--- config.mk ---
export PLATFORM = ihp-sg13g2
export DESIGN_NAME = connect_kbd_riscv
export DESIGN_NICKNAME = d
export VERILOG_FILES = /design/src/rtl/riscv_io_pkg.sv /design/src/rtl/sync_byte_fifo.sv /design/src/rtl/connect_kbd_riscv.sv
export SDC_FILE = /design/constraint.sdc
export NUM_CORES = 1
export LEC_CHECK = 0
export CORE_MARGIN = 22
export CORE_UTILIZATION = 55
export CTS_CLUSTER_SIZE = 5
export DETAILED_ROUTE_END_ITERATION = 10
export DONT_BUFFER_PORTS = 1
export MAX_ROUTING_LAYER = Metal4
export PLACE_DENSITY_LB_ADDON = 0.1
export REMOVE_ABC_BUFFERS = 1
export SLEW_MARGIN = 20
export SYNTH_ARGS = -nofsm -noshare
export SYNTH_HDL_FRONTEND = slang
export SYNTH_HIERARCHICAL = 1
export SYNTH_SLANG_ARGS = --single-unit
--- constraint.sdc ---
create_clock -name clk -period 4.6 [get_ports clk]
set_input_delay 0.46 -clock clk [delete_from_list [all_inputs] [get_ports clk]]
set_output_delay 0.46 -clock clk [all_outputs]
set_load 0.01 [all_outputs]
--- src/rtl/riscv_io_pkg.sv ---
// Shared MMIO map and status-word layout for the RISC-V character I/O ports.
// Used by the keyboard receive path and its neighbours on the data bus.
package riscv_io_pkg;

   localparam logic [31:0] VGA_CHAR_ADDR = 32'd7756;
   localparam logic [31:0] KBD_DATA_ADDR = 32'd7760;
   localparam logic [31:0] KBD_STAT_ADDR = 32'd7764;
   localparam logic [31:0] KBD_CTRL_ADDR = 32'd7768;

   localparam int STAT_EMPTY_BIT = 0;
   localparam int STAT_FULL_BIT  = 1;
   localparam int STAT_OVF_BIT   = 2;
   localparam int STAT_CNT_LSB   = 8;

   localparam int CTRL_FLUSH_BIT = 0;
   localparam int CTRL_OVFCLR_BIT = 1;

   typedef struct packed {
      logic [15:0] rsvd_hi;
      logic [7:0]  count;
      logic [4:0]  rsvd_lo;
      logic        overflow;
      logic        full;
      logic        empty;
   } kbd_stat_t;

endpackage

--- src/rtl/sync_byte_fifo.sv ---
// Single-clock byte FIFO with occupancy count and one-cycle flush.
// Push is accepted when not full, or when a real pop happens the same cycle.
module sync_byte_fifo #(
   parameter int DEPTH = 16
) (
   input  logic                     clk,
   input  logic                     reset,
   input  logic                     i_push,
   input  logic                     i_pop,
   input  logic                     i_flush,
   input  logic [7:0]               i_din,
   output logic [7:0]               o_head,
   output logic [$clog2(DEPTH):0]   o_count,
   output logic                     o_full,
   output logic                     o_empty
);

   localparam int AW = $clog2(DEPTH);
   localparam int CW = AW + 1;

   logic [7:0]    r_mem [DEPTH];
   logic [AW-1:0] r_wr_ptr;
   logic [AW-1:0] r_rd_ptr;
   logic [CW-1:0] r_count;

   logic w_full;
   logic w_empty;
   logic w_do_pop;
   logic w_do_push;

   assign w_full    = (r_count == CW'(DEPTH));
   assign w_empty   = (r_count == '0);
   assign w_do_pop  = i_pop && !w_empty && !i_flush;
   assign w_do_push = i_push && !i_flush && (!w_full || w_do_pop);

   always_ff @(posedge clk or negedge reset) begin
      if (!reset) begin
         r_wr_ptr <= '0;
         r_rd_ptr <= '0;
         r_count  <= '0;
      end else if (i_flush) begin
         r_wr_ptr <= '0;
         r_rd_ptr <= '0;
         r_count  <= '0;
      end else begin
         if (w_do_push)
            r_wr_ptr <= r_wr_ptr + AW'(1);
         if (w_do_pop)
            r_rd_ptr <= r_rd_ptr + AW'(1);
         unique case ({w_do_push, w_do_pop})
            2'b10:   r_count <= r_count + CW'(1);
            2'b01:   r_count <= r_count - CW'(1);
            default: r_count <= r_count;
         endcase
      end
   end

   // Storage carries no reset; only pointers define validity.
   always_ff @(posedge clk) begin
      if (w_do_push)
         r_mem[r_wr_ptr] <= i_din;
   end

   assign o_head  = r_mem[r_rd_ptr];
   assign o_count = r_count;
   assign o_full  = w_full;
   assign o_empty = w_empty;

endmodule

--- src/rtl/connect_kbd_riscv.sv ---
// Keyboard receive port: buffers ASCII bytes and exposes them to the core
// as memory-mapped data, status and control registers.
module connect_kbd_riscv
   import riscv_io_pkg::*;
#(
   parameter int          DEPTH     = 16,
   parameter logic [31:0] DATA_ADDR = KBD_DATA_ADDR,
   parameter logic [31:0] STAT_ADDR = KBD_STAT_ADDR,
   parameter logic [31:0] CTRL_ADDR = KBD_CTRL_ADDR
) (
   input  logic        clk,
   input  logic        reset,
   input  logic [31:0] address,
   input  logic        read_en,
   input  logic        write_en,
   input  logic [31:0] data_wr,
   input  logic [7:0]  ascii_in,
   input  logic        ascii_valid,
   output logic [31:0] data_rd,
   output logic        rd_hit,
   output logic        rx_ready
);

   localparam int CW = $clog2(DEPTH) + 1;

   logic [7:0]    w_head;
   logic [CW-1:0] w_count;
   logic          w_full;
   logic          w_empty;
   logic          w_data_ld;
   logic          w_stat_ld;
   logic          w_ctrl_st;
   logic          w_flush;
   logic          w_ovf_clr;
   logic          w_ovf_evt;
   logic          w_pop;
   kbd_stat_t     w_stat;
   logic          w_unused;

   logic [31:0]   r_data_rd;
   logic          r_rd_hit;
   logic          r_ovf;

   assign w_data_ld = read_en && (address == DATA_ADDR);
   assign w_stat_ld = read_en && (address == STAT_ADDR);
   assign w_ctrl_st = write_en && !read_en && (address == CTRL_ADDR);
   assign w_flush   = w_ctrl_st && data_wr[CTRL_FLUSH_BIT];
   assign w_ovf_clr = w_stat_ld
                   || (w_ctrl_st && data_wr[CTRL_OVFCLR_BIT]);
   assign w_pop     = w_data_ld && !w_empty;
   // A byte lost to a full FIFO; a flush discards it silently instead.
   assign w_ovf_evt = ascii_valid && !w_flush && w_full && !w_pop;
   assign w_unused  = ^data_wr[31:2];

   sync_byte_fifo #(
      .DEPTH (DEPTH)
   ) u_fifo (
      .clk     (clk),
      .reset   (reset),
      .i_push  (ascii_valid),
      .i_pop   (w_data_ld),
      .i_flush (w_flush),
      .i_din   (ascii_in),
      .o_head  (w_head),
      .o_count (w_count),
      .o_full  (w_full),
      .o_empty (w_empty)
   );

   always_comb begin
      w_stat          = '0;
      w_stat.count    = 8'(w_count);
      w_stat.overflow = r_ovf;
      w_stat.full     = w_full;
      w_stat.empty    = w_empty;
   end

   always_ff @(posedge clk or negedge reset) begin
      if (!reset) begin
         r_ovf <= 1'b0;
      end else if (w_ovf_evt) begin
         r_ovf <= 1'b1;
      end else if (w_ovf_clr) begin
         r_ovf <= 1'b0;
      end
   end

   always_ff @(posedge clk or negedge reset) begin
      if (!reset) begin
         r_data_rd <= '0;
         r_rd_hit  <= 1'b0;
      end else begin
         r_rd_hit <= w_data_ld || w_stat_ld;
         unique case (1'b1)
            w_data_ld: r_data_rd <= {24'h0, w_empty ? 8'h00 : w_head};
            w_stat_ld: r_data_rd <= w_stat;
            default:   r_data_rd <= '0;
         endcase
      end
   end

   assign data_rd  = r_data_rd;
   assign rd_hit   = r_rd_hit;
   assign rx_ready = !w_empty;

endmodule

==> results of run 1 <==
## where the power goes
group          total (W)  switching [W]  internal (W)
Clock            0.00149       0.000454       0.00103
Combinational   0.000755       0.000266      0.000488
Sequential       0.00284       0.000205       0.00263
Total            0.00508       0.000925       0.00415
## how the worst max path moves through the flow
stage / start / end / slack, ns
2_1_floorplan: address[6] / u_fifo/r_mem[1][0]$_DFFE_PP_ / 2.40
5_1_grt: address[6] / u_fifo/r_mem[5][4]$_DFFE_PP_ / 1.99
3_3_place_gp: address[6] / u_fifo/r_mem[5][4]$_DFFE_PP_ / 1.85
6_report: address[6] / u_fifo/r_mem[5][4]$_DFFE_PP_ / 2.11
4_1_cts: address[6] / u_fifo/r_mem[5][4]$_DFFE_PP_ / 2.16
3_5_place_dp: address[10] / u_fifo/r_mem[5][4]$_DFFE_PP_ / 1.79
## cells in the mapped netlist, drive strengths merged
cell type | instances | area share
nor2 | 23 | 0.012
tiehi | 1 | 0.00053
a21oi | 10 | 0.0066
nand4 | 7 | 0.0056
dfrbpq | 156 | 0.56
a221oi | 1 | 0.0011
nor2b | 18 | 0.012
mux4 | 37 | 0.10
nand2 | 28 | 0.015
inv | 13 | 0.0052
buf | 70 | 0.054
nor3 | 6 | 0.0040
o21ai | 5 | 0.0033
a21o | 2 | 0.0019
xnor2 | 4 | 0.0042
nand3b | 2 | 0.0019
xor2 | 4 | 0.0042
and2 | 6 | 0.0040
tielo | 1 | 0.00053
and3 | 11 | 0.010
mux2 | 135 | 0.18
nor4 | 5 | 0.0056
nand3 | 4 | 0.0027
a22oi | 4 | 0.0032
nand2b | 3 | 0.0020
## registers in the layout (all words and copies together), names as in the netlist
name             count
u_fifo/r_mem       128
data_rd             13
u_fifo/o_count       5
u_fifo/r_rd_ptr      4
u_fifo/r_wr_ptr      4
r_ovf                1
rd_hit               1
## per-stage QoR
stage	cell area [um2]	util	setup WS [ns]
6_report	15700	0.642	2.11
5_1_grt	15700	0.642	1.99
4_1_cts	15700	0.642	2.16
3_5_place_dp	14100	0.579	1.79
3_3_place_gp	14100	0.579	1.85
2_1_floorplan	14000	-	2.40
## cell families (layout without fill, tap and decap cells)
logic type	after synthesis	after routing	synth area share
flip-flops	156	156	0.558
multiplexers	172	172	0.282
AO/OA/AOI/OAI	22	22	0.0160
XOR/XNOR	8	8	0.00848
AND/OR/NAND/NOR	113	113	0.0750
buffers and inverters	83	85	0.0595
other	2	147	0.00106
## layer usage
metal | wire, um | global-route usage
Metal5 | 0 | -
Metal4 | 784 | 0.00269
Metal3 | 11500 | 0.138
Metal2 | 11500 | 0.182
## placed cells by master (no fill, tap or decap), types with 5 or more instances in the layout
cell	Yosys	routed
mux2_1	135	135
a21oi_1	10	10
inv_1	13	17
mux4_1	37	37
tiehi	1	128
nor3_1	6	6
nand2_1	27	27
and3_1	11	11
nor2_1	23	23
nor2b_1	18	18
dfrbpq_1	156	156
tielo	1	19
buf_8	6	33
o21ai_1	5	5
buf_1	47	19
and2_1	6	6
nand4_1	7	7
buf_16	1	16
## cell type report
cell class | instances | area share
clock buffers | 49 | 0.0960
clock inverters | 4 | 0.00139
inverters | 13 | 0.00452
multi-input cells | 315 | 0.333
flip-flops and latches | 156 | 0.488
tie cells | 147 | 0.0681
repair buffers | 19 | 0.00880
## critical path, cell delays in order
cell,delay (ns)
nor2b_1,0.09
nand4_1,0.14
nor4_2,0.25
and2_1,0.25
nor2b_1,0.21
nor2b_1,0.11
and2_1,0.12
nor3_1,0.23
nand2_1,0.61
mux2_1,0.25
==> out/qor.csv, run 1 <==
stage,metric,value,unit
clock_network,path_clk_slew,0.02,ns
route,routed_wl,23800,um
sta,final_max_slew_viol_count,0,
yosys,netlist_instances,556,
route,ant_nets,0,
sta,fin_setup_tns,0,ns
status,status,"finished, violations left",
setup_path,r2r_cells,8,
route,vias,4417,
yosys,ys_seq_area_frac,0.558,
sta,finClkSkew,0.00569,ns
clock_network,htreeDepth,5,
clock_network,numCtsBuffers,49,
die,core_area,0.0244,mm2
global_route,first_global_vias,4785,
sta,hold_viol,0,
yosys,synth_area,0.0137,mm2
clock_network,clockBufferDepth,3,
clock_network,clock_latency,0.37,ns
setup_path,start_kind,input pin,
setup_path,r2r_slack,2.68,ns
pwr,finalPower,0.00508,W
place,place_hpwl,16500,um
setup_path,rr_endpoint,data_rd[1]$_DFF_PN0_,
global_route,grt_max_degree,29,
global_route,antenna_found_initial,0,
clock_network,cts_tree,built,
die,rows,41,
route,viasPerCell,6.28,
die,tap_cells,0,
yosys,synth_cell_types,31,
final_layout,drive_gt1_frac,0.0740,
setup_path,rr_startpoint,u_fifo/r_rd_ptr[0]$_DFFE_PN0P_,
setup_path,required,4.85,ns
setup_path,critical_path_peak_fanout,8,
sta,whs,0.182,ns
final_layout,area.sequential,0.00764,mm2
die,start_util,0.561,
die,io_pins,111,
pwr,ir_drop,6.26,mV
final_layout,fin_cells,703,
yosys,synth-warning-count,4,
hold_path,hold_path.class,input pin to flop,
route,initialDrtViolationCount,185,
global_route,grt_pass1_wl,36100,um
sta,fmax,402,MHz
final_layout,fillers,1090,
place,gp_congestion,0.779,
hold_path,hold_depth,1,
sta,slew-limit-headroom,0.749,
clock_network,cts-root-buf,buf_8,
final_layout,nets,778,
clock_network,postCtsSetupRepairBufs,0,
hold_path,holdPathEnd,data_rd[12]$_DFF_PN0_,
hold_path,min_from,address[2],
global_route,grt_overflow,0,
setup_path,endpoint_kind,flop,
final_layout,syn2layout_area_growth,14.4,%
clock_network,post_cts_resized,0,
final_layout,diodes,0,
global_route,track_usage,0.110,
yosys,synth-seq-cells,156,
route,drc_errors,0,
die,die_area,0.0407,mm2
sta,fin_crit_sh,0.541,
pwr,powerDensity,324,mW/mm2
die,die_y,202,um
sta,worst_slew_pin_slew,0.629,ns
sta,drv_fanout,1,
sta,setup_viol,0,
place,dp_cells,650,
yosys,syn_area_per_cell,24.6,um2
route,first_pass_iters,4,
status,violations,fanout limit,
place,io_buffers,0,
sta,rsz0062_at_grt,false,
final_layout,multi_input_area,0.00522,mm2
sta,fin_crit,2.49,ns
route,wl_per_cell,33.9,um
pwr,power_leakage,666,nW
clock_network,cts_hold_buffers,0,
setup_path,critPathArrivalTime,2.74,ns
setup_path,worstSetupPathType,input pin to flop,
clock_network,numClockSinks,156,
run,max_cap_viol_count,0,
die,die_w,202,um
(Power assumes the default switching activity.)
==> run 2, diff against run 1 <==
- ABC_AREA: unset -> 1
- clock period: 4.6 -> 2.4 ns (I/O delays scaled with it)
==> out/qor.csv, run 2 <==
stage,metric,value,unit
final_layout,syn2layout_area_growth,18.4,%
route,drc_errors,0,
clock_network,numCtsBuffers,49,
pwr,powerDensity,567,mW/mm2
sta,hold_viol,0,
final_layout,largest_reg_flops,128,
yosys,synth_xor_area_frac,0.00207,
yosys,synth_area,0.0140,mm2
setup_path,endpoint_kind,flop,
setup_path,critPathArrivalTime,1.95,ns
yosys,synthFlopType,dfrbpq_1,
final_layout,fin_util,0.656,
sta,fmax,592,MHz
final_layout,multi_input_area,0.00543,mm2
status,status,"finished, violations left",
global_route,grt_pass1_wl,41200,um
place,place_hpwl,20200,um
sta,fin_setup_tns,0,ns
yosys,ys_seq_area_frac,0.545,
final_layout,fillers,1298,
sta,whs,0.0370,ns
setup_path,rr_startpoint,u_fifo/r_rd_ptr[0]$_DFFE_PN0P_,
setup_path,path_common_cell,nand2_1,
yosys,syn_area_per_cell,15.7,um2
die,io_pins,111,
sta,worst_slew_pin_slew,0.487,ns
yosys,synth_top_area_frac,0.545,
yosys,synth_comb_area_leader,simple AND/OR/NAND/NOR gates,
clock_network,path_clk_slew,0.02,ns
setup_path,start_kind,flop,
clock_network,cts_hold_buffers,2,
clock_network,clock_latency,0.38,ns
clock_network,cts_tree,built,
sta,final_max_slew_viol_count,0,
die,die_area,0.0415,mm2
run,max_cap_viol_count,0,
clock_network,clockBufferDepth,3,
final_layout,regMostFlops,u_fifo/r_mem,
yosys,synthTopCellsByArea,"dfrbpq_1, o21ai_1, nand2_1, nand3_1, nand2b_1",
global_route,first_global_vias,6327,
yosys,synth_area_leader_cell,dfrbpq_1,
clock_network,post_cts_resized,0,
setup_path,worstSetupPathType,flop to flop,
die,die_w,204,um
place,gp_congestion,0.706,
pwr,ir_drop,15.0,mV
hold_path,min_from,ascii_in[7],
pwr,power_leakage,636,nW
clock_network,numClockSinks,156,
final_layout,nets,1183,
setup_path,critical_path_peak_fanout,8,
yosys,netlist_top_cells_count,"nand2_1, o21ai_1, dfrbpq_1",
sta,setup_ws,0.712,ns
die,core_area,0.0253,mm2
route,first_pass_iters,4,
die,start_util,0.554,
yosys,synth-warning-count,4,
route,initialDrtViolationCount,277,
die,rows,42,
yosys,muxShareOfSynthArea,0.00388,
setup_path,required,2.66,ns
final_layout,diodes,0,
yosys,yosysMostFrequentCell,nand2_1,
hold_path,hold_path.class,input pin to flop,
global_route,grt_max_degree,29,
sta,setup_viol,0,
sta,drv_fanout,1,
final_layout,layout_common_cells,"nand2_1, o21ai_1, dfrbpq_1, tiehi, buf_1",
route,viasPerCell,5.53,
setup_path,worstPathCellList,nand2_1 -> inv_1 -> buf_1 -> buf_1 -> a22oi_1 -> a21o_1 -> a22oi_1 -> nand2_1 -> nand2_1,
status,violations,fanout limit,
global_route,grt_overflow,0,
route,vias,6125,
place,io_buffers,0,
place,pre_cts_ws,0.544,ns
sta,finClkSkew,0.0108,ns
setup_path,cp_slowest_stage_delay,0.28,ns
yosys,synth_cell_types,31,
final_layout,layout_commonest_cell,nand2_1,
sta,fin_crit_sh,0.703,
yosys,netlist_instances,894,
final_layout,drive_gt1_frac,0.101,
sta,slew-limit-headroom,0.806,
die,tap_cells,0,
yosys,synth_compound_area_frac,0.138,
global_route,track_usage,0.120,
sta,rsz0062_at_grt,false,
global_route,antenna_found_initial,0,
clock_network,postCtsSetupRepairBufs,0,
yosys,synth-seq-cells,156,
route,routed_wl,26600,um
clock_network,cts-root-buf,buf_8,
sta,fin_crit,1.69,ns
yosys,synth_simple_gate_area_frac,0.243,
clock_network,htreeDepth,5,
die,die_y,204,um
setup_path,cp_slowest_cell,dfrbpq_1,
final_layout,area.sequential,0.00764,mm2
setup_path,cp-startpoint,u_fifo/r_rd_ptr[0]$_DFFE_PN0P_,
route,ant_nets,0,
route,wl_per_cell,24.0,um
## run 2: routing by layer
metal	GRT usage	vias up	routed length, um
Metal2	0.201	2712	13500
Metal4	0	0	525
Metal1	-	3330	-
Metal3	0.150	83	12600
Metal5	-	-	0
## run 2: cells by family (layout without fill, tap and decap cells)
logic type / count (synthesis) / after routing
xor gates and xnor gates: 2 / 2
DFF: 156 / 156
muxes: 3 / 3
AOI/OAI and AO/OA: 203 / 203
buffers and inverters: 123 / 192
and+or+nand+nor: 405 / 405
other: 2 / 147
## run 2: worst max-delay path: cells and delay by family (launching register included)
kind / cells / cell delay [ns]
AO/OA/AOI/OAI: 3 / 0.37
flip-flops: 1 / 0.28
buffers and inverters: 3 / 0.61
AND/OR/NAND/NOR: 3 / 0.31
## run 2: worst paths after layout
kind                            slack, ns                             end  cells past startpoint
worst max-delay path                 0.71            data_rd[0]$_DFF_PN0_                      9
worst min-delay path                 0.04    u_fifo/r_mem[0][7]$_DFFE_PP_                      2
worst max register to register       0.71            data_rd[0]$_DFF_PN0_                      9
worst min register to register       0.29    u_fifo/r_mem[9][2]$_DFFE_PP_                      2
max in group asynchronous            1.51  u_fifo/r_rd_ptr[0]$_DFFE_PN0P_                      3
min in group asynchronous            0.52   u_fifo/o_count[1]$_DFFE_PN0P_                      2
## run 2: through the flow
step	total power (W)	area, um2	instances
global route	0.00981	16600	1108
global placement	0.00650	15000	1048
floorplan	0.00617	14400	970
detailed placement	0.00655	15000	1048
CTS	0.00942	16600	1103
finish	0.00941	16600	1108
## run 2: power breakdown
part / switching, W / internal (W) / total, W
Sequential: 0.000342 / 0.00490 / 0.00525
Clock: 0.000870 / 0.00198 / 0.00285
Combinational: 0.000739 / 0.000572 / 0.00131
## run 2: layout make-up
type                            count  share of cell area
Timing Repair Buffer               85              0.0383
Clock buffer                       49              0.0906
Tie cell                          147              0.0643
Inverter                           54              0.0184
Clock inverter                      4             0.00131
Multi-Input combinational cell    613               0.327
Sequential cell                   156               0.460
